File: src/rtl/lift53_seq_if.sv
// Bundle between the 5/3 lifting sequencer, its row-buffer RAM, the datapath
// and the tile controller. The sequencer uses the slave side; the
// environment (controller, RAM, datapath) uses the master side.
`timescale 1ns/1ps
interface lift53_seq_if #(
  parameter int AW = 8,
  parameter int DW = 16
);
  // command / status
  logic          start;
  logic          fwd;
  logic [AW:0]   len;
  logic [AW-1:0] base;
  logic          busy;
  logic          done;
  // sample RAM
  logic [AW-1:0] mem_raddr;
  logic [DW-1:0] mem_rdata;
  logic          mem_we;
  logic [AW-1:0] mem_waddr;
  logic [DW-1:0] mem_wdata;
  // lifting datapath
  logic [DW-1:0] l_s;
  logic [DW-1:0] r_s;
  logic [DW-1:0] s_s;
  logic          e_o_s;
  logic          f_i_s;
  logic [DW-1:0] res_s;

  modport master (
    output start, fwd, len, base, mem_rdata, res_s,
    input  busy, done, mem_raddr, mem_we, mem_waddr, mem_wdata,
           l_s, r_s, s_s, e_o_s, f_i_s
  );

  modport slave (
    input  start, fwd, len, base, mem_rdata, res_s,
    output busy, done, mem_raddr, mem_we, mem_waddr, mem_wdata,
           l_s, r_s, s_s, e_o_s, f_i_s
  );
endinterface

File: src/rtl/lift53_seq.sv
// In-place 1-D LeGall 5/3 lifting sequencer. Walks one row in two passes
// (odd then even for forward, even then odd for inverse), fetching each
// target and its two symmetrically-extended neighbours, handing them to the
// datapath and writing the result back. Six cycles per sample.
`timescale 1ns/1ps
module lift53_seq #(
  parameter int AW = 8,
  parameter int DW = 16
) (
  input logic         clk,
  input logic         rst,
  lift53_seq_if.slave bus
);
  // index width has headroom for idx+2 past a full-length row
  localparam int IW = AW + 2;
  localparam logic [IW-1:0] ONE   = IW'(1);
  localparam logic [IW-1:0] TWO   = IW'(2);
  localparam logic [AW-1:0] ONE_A = AW'(1);
  localparam logic [AW-1:0] TWO_A = AW'(2);

  typedef enum logic [2:0] {
    S_IDLE, S_RL, S_RS, S_RR, S_EX, S_CALC, S_WB, S_DONE
  } state_t;

  state_t        state_reg;
  logic          fwd_reg;
  logic          pass_reg;
  logic [IW-1:0] len_reg;
  logic [AW-1:0] base_reg;
  logic [IW-1:0] idx_reg;
  logic          busy_reg;
  logic          done_reg;
  logic          we_reg;
  logic [AW-1:0] raddr_reg;
  logic [AW-1:0] waddr_reg;
  logic [DW-1:0] l_reg;
  logic [DW-1:0] s_reg;
  logic [DW-1:0] r_reg;
  logic          eo_reg;
  logic          fi_reg;

  logic [IW-1:0] len_in;
  logic [IW-1:0] step_idx;
  logic [IW-1:0] idx_p1;
  logic          last_in_pass;
  logic [IW-1:0] rl_idx;
  logic [AW-1:0] rl_left;
  logic [AW-1:0] right_a;
  logic [AW-1:0] base_eff;

  assign len_in       = {1'b0, bus.len};
  assign step_idx     = idx_reg + TWO;
  assign idx_p1       = idx_reg + ONE;
  assign last_in_pass = (step_idx >= len_reg);
  // in IDLE the command inputs are not latched yet, so use them directly
  assign base_eff     = (state_reg == S_IDLE) ? bus.base : base_reg;

  // Index of the next target to enter RL: first of pass 0 from IDLE,
  // otherwise the next index in this pass or the first of pass 1.
  always_comb begin
    rl_idx = step_idx;
    if (state_reg == S_IDLE) begin
      rl_idx = bus.fwd ? ONE : '0;
    end else if (last_in_pass) begin
      rl_idx = fwd_reg ? '0 : ONE;
    end
  end

  // Symmetric extension: index -1 reflects to 1, index len reflects to len-2.
  assign rl_left = (rl_idx == '0) ? ONE_A : (rl_idx[AW-1:0] - ONE_A);
  assign right_a = (idx_p1 == len_reg) ? (len_reg[AW-1:0] - TWO_A) : idx_p1[AW-1:0];

  // Sequencer FSM with registered RAM, datapath and status outputs.
  always_ff @(posedge clk) begin
    if (rst) begin
      state_reg <= S_IDLE;
      fwd_reg   <= 1'b0;
      pass_reg  <= 1'b0;
      len_reg   <= '0;
      base_reg  <= '0;
      idx_reg   <= '0;
      busy_reg  <= 1'b0;
      done_reg  <= 1'b0;
      we_reg    <= 1'b0;
      raddr_reg <= '0;
      waddr_reg <= '0;
      l_reg     <= '0;
      s_reg     <= '0;
      r_reg     <= '0;
      eo_reg    <= 1'b0;
      fi_reg    <= 1'b0;
    end else begin
      done_reg <= 1'b0;
      we_reg   <= 1'b0;
      case (state_reg)
        S_IDLE: begin
          if (bus.start) begin
            fwd_reg  <= bus.fwd;
            len_reg  <= len_in;
            base_reg <= bus.base;
            fi_reg   <= bus.fwd;
            if (len_in < TWO) begin
              done_reg  <= 1'b1;
              state_reg <= S_DONE;
            end else begin
              busy_reg  <= 1'b1;
              pass_reg  <= 1'b0;
              idx_reg   <= rl_idx;
              eo_reg    <= rl_idx[0];
              raddr_reg <= base_eff + rl_left;
              state_reg <= S_RL;
            end
          end
        end
        S_RL: begin
          raddr_reg <= base_reg + idx_reg[AW-1:0];
          state_reg <= S_RS;
        end
        S_RS: begin
          l_reg     <= bus.mem_rdata;
          raddr_reg <= base_reg + right_a;
          state_reg <= S_RR;
        end
        S_RR: begin
          s_reg     <= bus.mem_rdata;
          state_reg <= S_EX;
        end
        S_EX: begin
          r_reg     <= bus.mem_rdata;
          state_reg <= S_CALC;
        end
        S_CALC: begin
          we_reg    <= 1'b1;
          waddr_reg <= base_reg + idx_reg[AW-1:0];
          state_reg <= S_WB;
        end
        S_WB: begin
          if (last_in_pass && pass_reg) begin
            busy_reg  <= 1'b0;
            done_reg  <= 1'b1;
            state_reg <= S_DONE;
          end else begin
            if (last_in_pass) begin
              pass_reg <= 1'b1;
            end
            idx_reg   <= rl_idx;
            eo_reg    <= rl_idx[0];
            raddr_reg <= base_eff + rl_left;
            state_reg <= S_RL;
          end
        end
        S_DONE: begin
          state_reg <= S_IDLE;
        end
        default: begin
          state_reg <= S_IDLE;
        end
      endcase
    end
  end

  assign bus.busy      = busy_reg;
  assign bus.done      = done_reg;
  assign bus.mem_raddr = raddr_reg;
  assign bus.mem_we    = we_reg;
  assign bus.mem_waddr = waddr_reg;
  // datapath result is only valid in WB, so it is passed straight through
  assign bus.mem_wdata = bus.res_s;
  assign bus.l_s       = l_reg;
  assign bus.s_s       = s_reg;
  assign bus.r_s       = r_reg;
  assign bus.e_o_s     = eo_reg;
  assign bus.f_i_s     = fi_reg;
endmodule

File: src/flat_wrapper.sv
// flat-port wrapper written by rule: the top's interface ports become plain ports
module lift53_seq_flat 
#(
  parameter int AW = 8,
  parameter int DW = 16
)
  (clk, rst, bus_start, bus_fwd, bus_len, bus_base, bus_mem_rdata, bus_res_s, bus_busy, bus_done, bus_mem_raddr, bus_mem_we, bus_mem_waddr, bus_mem_wdata, bus_l_s, bus_r_s, bus_s_s, bus_e_o_s, bus_f_i_s);
  lift53_seq_if #(.AW(AW), .DW(DW)) bus_i ();
  input logic clk;
  input logic rst;
  input wire logic [$bits(bus_i.start)-1:0] bus_start;
  input wire logic [$bits(bus_i.fwd)-1:0] bus_fwd;
  input wire logic [$bits(bus_i.len)-1:0] bus_len;
  input wire logic [$bits(bus_i.base)-1:0] bus_base;
  input wire logic [$bits(bus_i.mem_rdata)-1:0] bus_mem_rdata;
  input wire logic [$bits(bus_i.res_s)-1:0] bus_res_s;
  output wire logic [$bits(bus_i.busy)-1:0] bus_busy;
  output wire logic [$bits(bus_i.done)-1:0] bus_done;
  output wire logic [$bits(bus_i.mem_raddr)-1:0] bus_mem_raddr;
  output wire logic [$bits(bus_i.mem_we)-1:0] bus_mem_we;
  output wire logic [$bits(bus_i.mem_waddr)-1:0] bus_mem_waddr;
  output wire logic [$bits(bus_i.mem_wdata)-1:0] bus_mem_wdata;
  output wire logic [$bits(bus_i.l_s)-1:0] bus_l_s;
  output wire logic [$bits(bus_i.r_s)-1:0] bus_r_s;
  output wire logic [$bits(bus_i.s_s)-1:0] bus_s_s;
  output wire logic [$bits(bus_i.e_o_s)-1:0] bus_e_o_s;
  output wire logic [$bits(bus_i.f_i_s)-1:0] bus_f_i_s;
  assign bus_i.start = bus_start;
  assign bus_i.fwd = bus_fwd;
  assign bus_i.len = bus_len;
  assign bus_i.base = bus_base;
  assign bus_i.mem_rdata = bus_mem_rdata;
  assign bus_i.res_s = bus_res_s;
  assign bus_busy = bus_i.busy;
  assign bus_done = bus_i.done;
  assign bus_mem_raddr = bus_i.mem_raddr;
  assign bus_mem_we = bus_i.mem_we;
  assign bus_mem_waddr = bus_i.mem_waddr;
  assign bus_mem_wdata = bus_i.mem_wdata;
  assign bus_l_s = bus_i.l_s;
  assign bus_r_s = bus_i.r_s;
  assign bus_s_s = bus_i.s_s;
  assign bus_e_o_s = bus_i.e_o_s;
  assign bus_f_i_s = bus_i.f_i_s;
  lift53_seq #(.AW(AW), .DW(DW)) u_core (.clk(clk), .rst(rst), .bus(bus_i));
endmodule
File: config.mk
export PLATFORM = asap7
export DESIGN_NAME = lift53_seq_flat
export DESIGN_NICKNAME = d
export VERILOG_FILES = /design/src/rtl/lift53_seq_if.sv /design/src/rtl/lift53_seq.sv /design/src/flat_wrapper.sv
export SDC_FILE = /design/constraint.sdc
export NUM_CORES = 1
export LEC_CHECK = 0
export BUFFER_PORTS_ARGS = -buffer_cell BUFx3_ASAP7_75t_R
export CAP_MARGIN = 25
export CORE_MARGIN = 1
export CORE_UTILIZATION = 45
export CORNER = TC
export CTS_CLUSTER_SIZE = 8
export DETAILED_ROUTE_END_ITERATION = 12
export HOLD_SLACK_MARGIN = 8.0
export PLACE_DENSITY = 0.71
export SLEW_MARGIN = 20
export SYNTH_ARGS = -nofsm -noshare
export SYNTH_HDL_FRONTEND = slang
export SYNTH_SLANG_ARGS = --single-unit
File: constraint.sdc
# times in ps, capacitances in fF
create_clock -name clk -period 680 [get_ports clk]
set_input_delay 136 -clock clk [delete_from_list [all_inputs] [get_ports clk]]
set_output_delay 136 -clock clk [all_outputs]
set_load 0.5 [all_outputs]
==> impl_metrics.py, run 1 <==
metrics = {
    "grt": {
        "grt_pass1_wl_mm": 3.17,
        "grt_use_total_pct": 9.30,
        "number_of_global_route_vias_before_repair": 6213,
        "overall_overflow_remaining_after_global_route": 0,
        "grt_max_degree": 54,
    },
    "finish": {
        "layout.cells.non_filler": 937,
        "n_fill_cell": 1080,
        "finalInstanceArea_sq_um": 105,
        "layout.nets": 892,
        "layout_common_cells": "BUFx3 (129), INVx1 (111), DFFHQNx1 (98)",
        "number_of_inserted_diodes": 0,
        "layout_commonest_cell": "BUFx3",
        "layout_utilization_pct": 52.3,
        "multiInputGateArea_sq_um": 54.1,
        "drive_above_1_share_pct": 43.7,
        "area_growth_pct": 13.2,
        "ff_latch_area_sq_um": 28.6,
    },
    "setup_path": {
        "critical_path.max_fanout": 5,
        "startpoint_type": "register",
        "critical_path_class": "register to register",
        "arrival_ps": 723,
        "worst-endpoint-required_ps": 736,
        "worst_setup_path_end_kind": "register",
    },
    "die": {
        "rows": 52,
        "core_footprint_sq_um": 200,
        "die_height_um": 16.3,
        "fp.dieW_um": 16.3,
        "start_util_pct": 46.2,
        "die_area_sq_um": 267,
        "io_pins": 138,
    },
    "sta": {
        "tns_ps": 0,
        "timing_max_transition_violations_final": 0,
        "grt_setup_unrepaired": "true",
        "finalCritPeriodShare_pct": 98.0,
        "clock-skew-final_ps": 6.36,
        "worst_pin_slew_ps": 188,
        "fmaxAchievable_mhz": 1500,
        "final.hold.worst_slack_ps": 56.3,
        "relSlewSlack_pct": 41.3,
        "layout_setup_ws_ps": 13.7,
        "timing_hold_violations_final": 0,
        "final-setup-viol-count": 0,
        "finalWorstPathRequiredPeriod_ps": 666,
    },
    "yosys": {
        "post_synth_inst_count": 755,
        "synthFlopType": "DFFHQNx1",
        "synthArstFlopShare_pct": 0,
        "synth_seq_cells": 98,
        "yosys.area.top_type_share_pct": 30.9,
        "synthesis.area_sq_um": 92.4,
        "synth_top_area_cell": "DFFHQNx1",
        "synth_cell_types": 38,
        "synth_area_per_cell_sq_um": 0.122,
        "synth_sequential_area_ratio_pct": 30.9,
        "synthesis.yosys.warnings": 1,
        "synth.net_count": 819,
        "post_synth_main_area_contributors": "DFFHQNx1 (31%), OA211x2 (12%), NAND2x1 (6.8%), XNOR2x2 (6.2%), INVx1 (5.3%)",
    },
    "placement": {
        "dpl-instance-area_sq_um": 102,
        "io_buffers": 105,
        "dp_cells": 920,
        "setup_slack_at_placement_ps": 15.7,
        "dpl.hpwl_mm": 1.54,
        "gp_congestion": 0.592,
    },
    "min_path": {
        "min_path_type": "register to register",
    },
    "clock_tree": {
        "cts_root_buffer": "BUFx4",
        "max-clock-path-buffers": 2,
        "cts.repair.resized": 0,
        "tritoncts.num_buffers": 9,
        "cts_tree": "done",
        "clock_tree.htree_level_count": 3,
        "clk_pin_slew_worst_paths_ps": 36,
        "clock_sink_count": 98,
        "worstSkewPairLatency_ps": 70,
    },
    "routing": {
        "drtIter0Drc": 201,
        "detail_route.wirelength_mm": 2.05,
        "firstDrtPassIters": 4,
        "wl_per_cell_um": 2.18,
        "num_vias": 6843,
        "wl_m2_um": 793,
        "wl_m4_um": 198,
        "route.detailed.drc": 0,
        "via_per_inst": 7.30,
        "m3WireLength_um": 959,
        "final_antenna_net_count": 0,
    },
    "job": {
        "timing.max_cap.violations": 0,
    },
    "pwr": {
        "static-leakage-power_nw": 98.3,
        "post-layout-total-power_uw": 607,
        "pwrdens_nw_per_um2": 5800,
        "ir_drop_v": 0.00171,
    },
    "run_status": {
        "run_status": "finished clean",
    },
}
==> per-layer routing <==
layer	part of all wire, %	global-route usage, %
M2	39	22.4
M4	9.7	2.25
M7	0	0
M3	47	17.5
M5	4.6	3.38
M6	0	0
==> worst max-delay path: stages (launching register included) <==
cell      delay (ps)
DFFHQNx1          69
OR5x2             61
OR3x1             34
XNOR2x2           33
XNOR2x2           35
OA21x2            24
AND3x1            21
AO21x2            30
MAJx2             30
MAJx2             30
FAx1              22
INVx1             18
FAx1              23
INVx1             18
FAx1              22
INVx1             21
FAx1              28
XOR2x2            33
XNOR2x2           29
AOI221x1          18
AO221x1           39
AOI21x1           13
==> path summary, 6_finish.rpt <==
path	depth (start not counted)	end	slack [ps]	startpoint
worst max-delay path	21	u_core.bus.mem_raddr[7]	14	u_core.idx_reg[3]
worst min-delay path	1	u_core.pass_reg	56	u_core.pass_reg
worst max register to register	21	u_core.bus.mem_raddr[7]	14	u_core.idx_reg[3]
worst min register to register	1	u_core.pass_reg	56	u_core.pass_reg
==> logic make-up after synthesis <==
group                      after synthesis  share of synthesized area [%]
AOI/OAI and AO/OA                      211                           26.7
and+or+nand+nor                        198                           19.4
buffers and inverters                  179                           10.8
DFF                                     98                           30.9
xor gates and xnor gates                49                           8.57
adders and majority gates               20                           3.71
==> repair_timing <==
item,CTS,global route
hold buffers,0,0
setup endpoints to repair,0,1
setup buffers,0,1
==> cell usage after synthesis (5+ instances only) <==
| library cell | n |
|---|---|
| AND2x2 | 14 |
| AND3x1 | 23 |
| AND4x1 | 5 |
| AO21x1 | 53 |
| AO221x1 | 10 |
| AOI21x1 | 6 |
| BUFx2 | 63 |
| DFFHQNx1 | 98 |
| FAx1 | 11 |
| INVx1 | 112 |
| MAJx2 | 9 |
| NAND2x1 | 72 |
| NOR2x1 | 21 |
| OA211x2 | 93 |
| OA21x2 | 15 |
| OAI21x1 | 9 |
| OR2x2 | 28 |
| OR3x1 | 19 |
| OR4x1 | 8 |
| XNOR2x2 | 36 |
| XOR2x2 | 9 |
==> power breakdown <==
group	total (mW)	internal (mW)	switching [mW]
Clock	0.106	0.0334	0.0730
Combinational	0.284	0.148	0.136
Sequential	0.216	0.199	0.0168
Total	0.607	0.381	0.226
==> cell type report <==
cell class | count | area share [%]
clock buffer | 9 | 0.878
timing repair buffer | 129 | 10.8
inverter | 112 | 4.70
multi-input combinational | 478 | 51.7
tap | 104 | 2.90
clock inverter | 7 | 1.67
sequential | 98 | 27.3
(Power assumes the default switching activity.)
==> run 2, diff against run 1 <==
--- a/config.mk
+++ b/config.mk
@@ -13,7 +13,7 @@
 export CTS_CLUSTER_SIZE = 8
 export DETAILED_ROUTE_END_ITERATION = 12
 export HOLD_SLACK_MARGIN = 8.0
-export PLACE_DENSITY = 0.71
+export PLACE_DENSITY_LB_ADDON = 0.3
 export SLEW_MARGIN = 20
 export SYNTH_ARGS = -nofsm -noshare
 export SYNTH_HDL_FRONTEND = slang
==> constraint.sdc (replaced) <==
# times in ps, capacitances in fF
create_clock -name clk -period 600 [get_ports clk]
set_input_delay 120 -clock clk [delete_from_list [all_inputs] [get_ports clk]]
set_output_delay 120 -clock clk [all_outputs]
set_load 5 [all_outputs]
==> impl_metrics.py, run 2 (synthesized netlist as in run 1, its figures left out) <==
metrics = {
    "run_status": {
        "run_status": "finished, violations left",
        "violations": "setup timing",
    },
    "finish": {
        "layout_common_cells": "BUFx3 (167), INVx1 (111), DFFHQNx1 (98)",
        "drive_above_1_share_pct": 46.5,
        "number_of_inserted_diodes": 0,
        "layout_utilization_pct": 54.5,
        "layout_commonest_cell": "BUFx3",
        "area_growth_pct": 18.0,
        "layout.nets": 935,
    },
    "sta": {
        "worst_pin_slew_ps": 225,
        "fmaxAchievable_mhz": 1530,
        "clock-skew-final_ps": 4.98,
        "layout_setup_ws_ps": -52.5,
        "grt_setup_unrepaired": "true",
        "relSlewSlack_pct": 29.7,
        "finalWorstPathRequiredPeriod_ps": 653,
        "final-setup-viol-count": 2,
        "tns_ps": -59.9,
        "finalCritPeriodShare_pct": 109,
        "timing_max_transition_violations_final": 0,
        "timing_hold_violations_final": 0,
    },
    "setup_path": {
        "critical_path.max_fanout": 5,
        "worst-endpoint-required_ps": 655,
        "worst_setup_path_end_kind": "register",
        "startpoint_type": "register",
        "arrival_ps": 707,
        "critical_path_class": "register to register",
    },
    "pwr": {
        "pwrdens_nw_per_um2": 7040,
        "power.sequential.fraction_pct": 31.6,
        "static-leakage-power_nw": 107,
        "sw_power_uw": 273,
        "ir_drop_v": 0.00227,
        "switching_share_pct": 35.6,
        "power_frac_clock_pct": 20.3,
        "intPower_uw": 494,
        "post-layout-total-power_uw": 768,
        "pwr-share-comb_pct": 48.2,
    },
    "placement": {
        "setup_slack_at_placement_ps": -54.1,
        "gp_congestion": 0.593,
        "io_buffers": 105,
        "dpl.hpwl_mm": 1.60,
    },
    "grt": {
        "grt_use_total_pct": 9.45,
        "grt_pass1_wl_mm": 3.22,
        "overall_overflow_remaining_after_global_route": 0,
        "grt_max_degree": 71,
        "number_of_global_route_vias_before_repair": 6248,
    },
    "clock_tree": {
        "cts_tree": "done",
        "clock_sink_count": 98,
        "clk_pin_slew_worst_paths_ps": 32,
        "max-clock-path-buffers": 2,
        "cts_root_buffer": "BUFx4",
        "tritoncts.num_buffers": 9,
        "clock_tree.htree_level_count": 3,
        "hold_buffers": 0,
        "worstSkewPairLatency_ps": 68,
    },
    "die": {
        "fp.dieW_um": 16.3,
        "start_util_pct": 46.2,
        "die_height_um": 16.3,
        "core_footprint_sq_um": 200,
        "io_pins": 138,
        "die_area_sq_um": 267,
        "rows": 52,
    },
    "routing": {
        "via_per_inst": 7.21,
        "wl_per_cell_um": 2.12,
        "route.detailed.drc": 0,
        "firstDrtPassIters": 4,
        "num_vias": 7070,
        "final_antenna_net_count": 0,
        "drtIter0Drc": 210,
        "detail_route.wirelength_mm": 2.07,
    },
    "min_path": {
        "min_path_type": "register to register",
    },
    "job": {
        "timing.max_cap.violations": 0,
    },
}
## run 2: metrics by stage
stage | hold slack (ps) | cell area (sq um) | cells
6_report | 56.2 | 109 | 980
2_1_floorplan | 54.0 | 92.7 | 755
3_5_place_dp | 56.8 | 106 | 962
3_3_place_gp | 56.6 | 105 | 960
4_1_cts | 56.2 | 109 | 980
5_1_grt | 58.2 | 109 | 980
## run 2: layout make-up
| cell class | count | area (sq um) |
|---|---|---|
| Tap cell | 104 | 3.03 |
| Inverter | 112 | 4.91 |
| Timing Repair Buffer | 172 | 15.3 |
| Multi-Input combinational cell | 478 | 54.1 |
| Sequential cell | 98 | 28.6 |
| Clock buffer | 13 | 2.30 |
| Fill cell | 1084 | 91.1 |
| Clock inverter | 3 | 0.773 |
## run 2: critical path: stages, from the launching register on
cell      delay (ps)
DFFHQNx1          68
OR5x2             62
OR3x1             33
XNOR2x2           33
XNOR2x2           35
OA21x2            23
AND3x1            20
AO21x2            27
MAJx2             28
MAJx2             29
FAx1              21
INVx1             18
FAx1              23
INVx1             18
FAx1              23
INVx1             19
FAx1              25
XOR2x2            34
XNOR2x2           29
AOI221x1          17
AO221x1           39
AOI21x1           14
## run 2: timing repair
action,in CTS,in global routing
resized for setup,0,2
endpoints found under the setup margin,2,3
pin swaps,1,2
setup buffers,2,0
## run 2: layer usage
metal / wire (um) / GRT usage [%] / vias to the layer above / share of wire, %
M7: 0 / 0 / - / 0
M6: 0 / 0.0238 / 0 / 0
M5: 75 / 2.88 / 2 / 3.6
M4: 211 / 2.37 / 102 / 10
M3: 993 / 18.5 / 472 / 48
M2: 793 / 22.2 / 3753 / 38
M1: - / - / 2741 / -
## run 2: worst paths after layout
kind                     start                       to  slack (ps)  depth (start not counted)
max          u_core.idx_reg[3]  u_core.bus.mem_raddr[7]         -53                         21
min            u_core.pass_reg          u_core.pass_reg          56                          1
max reg2reg  u_core.idx_reg[3]  u_core.bus.mem_raddr[7]         -53                         21
min reg2reg    u_core.pass_reg          u_core.pass_reg          56                          1
## run 2: power groups by stage
stage	logic (mW)	clock network (mW)	registers, mW
3_3_place_gp	0.366	0	0.251
3_5_place_dp	0.367	0	0.251
6_report	0.370	0.156	0.242
2_1_floorplan	0.299	0	0.248
5_1_grt	0.385	0.163	0.244
4_1_cts	0.369	0.157	0.242
==> run 3, diff against run 2 <==
==> constraint.sdc (replaced) <==
# times in ps, capacitances in fF
create_clock -name clk -period 791 [get_ports clk]
set_input_delay 158.2 -clock clk [delete_from_list [all_inputs] [get_ports clk]]
set_output_delay 158.2 -clock clk [all_outputs]
set_load 5 [all_outputs]
==> impl_metrics.py, run 3 (synthesized netlist as in run 1, its figures left out) <==
metrics = {
    "setup_path": {
        "worst-endpoint-required_ps": 847,
        "worst_r2r_startpoint": "u_core.idx_reg[3]",
        "arrival_ps": 777,
        "timing.reg2reg.setup_slack_ps": 70,
        "reg2regPathDepth": 21,
        "critical_path_class": "register to register",
        "critical_path.max_fanout": 9,
        "r2r-end": "u_core.bus.mem_raddr[7]",
        "startpoint_type": "register",
        "worst_setup_path_end_kind": "register",
    },
    "sta": {
        "timing_max_transition_violations_final": 0,
        "final-setup-viol-count": 0,
        "timing_hold_violations_final": 0,
        "finalWorstPathRequiredPeriod_ps": 721,
        "finalCritPeriodShare_pct": 91.1,
        "grt_setup_unrepaired": "false",
        "tns_ps": 0,
        "worst_pin_slew_ps": 226,
        "relSlewSlack_pct": 29.5,
        "clock-skew-final_ps": 5.23,
        "fmaxAchievable_mhz": 1390,
        "layout_setup_ws_ps": 70.1,
    },
    "clock_tree": {
        "worstSkewPairLatency_ps": 69,
        "hold_buffers": 0,
        "cts_tree": "done",
        "postCtsSetupBuffers": 0,
        "cts.repair.resized": 0,
        "clk_pin_slew_worst_paths_ps": 33,
        "tritoncts.num_buffers": 9,
        "cts_root_buffer": "BUFx4",
        "clock_sink_count": 98,
        "max-clock-path-buffers": 2,
        "clock_tree.htree_level_count": 3,
    },
    "die": {
        "core_footprint_sq_um": 200,
        "start_util_pct": 46.2,
        "die_area_sq_um": 267,
        "io_pins": 138,
        "rows": 52,
        "die_height_um": 16.3,
        "fp.dieW_um": 16.3,
    },
    "placement": {
        "setup_slack_at_placement_ps": 73.1,
        "io_buffers": 105,
        "gp_congestion": 0.587,
        "dpl.hpwl_mm": 1.52,
    },
    "pwr": {
        "static-leakage-power_nw": 95.7,
        "pwrdens_nw_per_um2": 5190,
        "ir_drop_v": 0.00178,
    },
    "finish": {
        "number_of_inserted_diodes": 0,
        "drive_above_1_share_pct": 42.4,
        "layout.nets": 878,
        "layout_common_cells": "BUFx3 (115), INVx1 (111), DFFHQNx1 (98)",
        "layout_commonest_cell": "BUFx3",
        "area_growth_pct": 11.3,
    },
    "grt": {
        "grt_use_total_pct": 9.23,
        "overall_overflow_remaining_after_global_route": 0,
        "grt_pass1_wl_mm": 3.16,
        "number_of_global_route_vias_before_repair": 6127,
        "grt_max_degree": 95,
    },
    "routing": {
        "route.detailed.drc": 0,
        "via_per_inst": 7.41,
        "num_vias": 6842,
        "final_antenna_net_count": 0,
        "detail_route.wirelength_mm": 2.03,
        "drtIter0Drc": 191,
        "wl_per_cell_um": 2.20,
        "firstDrtPassIters": 4,
    },
    "min_path": {
        "worst_hold_path.num_cells": 1,
        "hold_start": "u_core.pass_reg",
        "min_path_type": "register to register",
        "min_delay_worst_endpoint": "u_core.pass_reg",
    },
    "run_status": {
        "run_status": "finished clean",
    },
    "job": {
        "timing.max_cap.violations": 0,
    },
}
## run 3: changes by cell type in the layout (fill, tap and decap cells not counted), moves of 2 or more
cell          change
BUFx3            -52
CKINVDCx5p33      +2
BUFx6f            -5
BUFx24            -3
INVx8             +2
## run 3: power by group
group	total (mW)	leakage, nW	switching, mW	internal (mW)
combinational	0.256	71.7	0.131	0.125
sequential	0.188	21.8	0.0164	0.171
clock	0.0897	2.23	0.0602	0.0294
## run 3: how the worst max path moves through the flow
stage / slack (ps) / cells after the start / startpoint / endpoint
after global placement: 83 / 21 / u_core.idx_reg[3] / u_core.bus.mem_raddr[7]
after floorplan: 84 / 22 / u_core.idx_reg[4] / u_core.bus.mem_raddr[7]
after global routing: 45 / 21 / u_core.idx_reg[3] / u_core.bus.mem_raddr[7]
final: 70 / 21 / u_core.idx_reg[3] / u_core.bus.mem_raddr[7]
after detailed placement: 73 / 21 / u_core.idx_reg[4] / u_core.bus.mem_raddr[7]
after CTS: 72 / 21 / u_core.idx_reg[3] / u_core.bus.mem_raddr[7]
## run 3: worst max-delay path, cell delays in order, from the launching register on
cell and delay (ps):
DFFHQNx1 84, OR3x1 68, OR3x1 42, XNOR2x2 31
XNOR2x2 29, AND5x1 51, NAND2x1 16, AO21x1 31
MAJx2 32, MAJx2 31, FAx1 22, INVx1 19
FAx1 24, INVx1 19, FAx1 24, INVx1 21
FAx1 28, XOR2x2 33, XNOR2x2 29, AOI221x1 17
AO221x1 41, AOI21x1 13
## run 3: final cells by class
cell class / count / area [sq um]
fill: 1090 / 97.3
multi-input combinational: 478 / 53.9
sequential: 98 / 28.6
timing repair buffer: 115 / 10.1
inverter: 112 / 4.91
tap: 104 / 3.03
clock inverter: 6 / 1.40
clock buffer: 10 / 1.04
## run 3: stage by stage
step | util (%) | total power, mW | hold slack (ps) | instance area, sq um | instances
after floorplan | - | 0.414 | 54.0 | 92.4 | 755
after global placement | 50.2 | 0.449 | 56.3 | 100 | 907
after global routing | 51.4 | 0.551 | 58.6 | 103 | 923
after detailed placement | 50.2 | 0.450 | 57.3 | 100 | 907
after CTS | 51.4 | 0.534 | 56.8 | 103 | 923
final | 51.4 | 0.534 | 56.0 | 103 | 923
## run 3: layer usage
layer / share of wire [%] / vias up / global-route usage [%] / wire, um
M3: 47 / 415 / 17.5 / 946
M4: 9.2 / 105 / 2.05 / 187
M1: - / 2629 / - / -
M6: 0 / 0 / 0.0238 / 0
M7: 0 / - / 0 / 0
M2: 40 / 3691 / 22.3 / 810
M5: 4.1 / 2 / 3.22 / 83
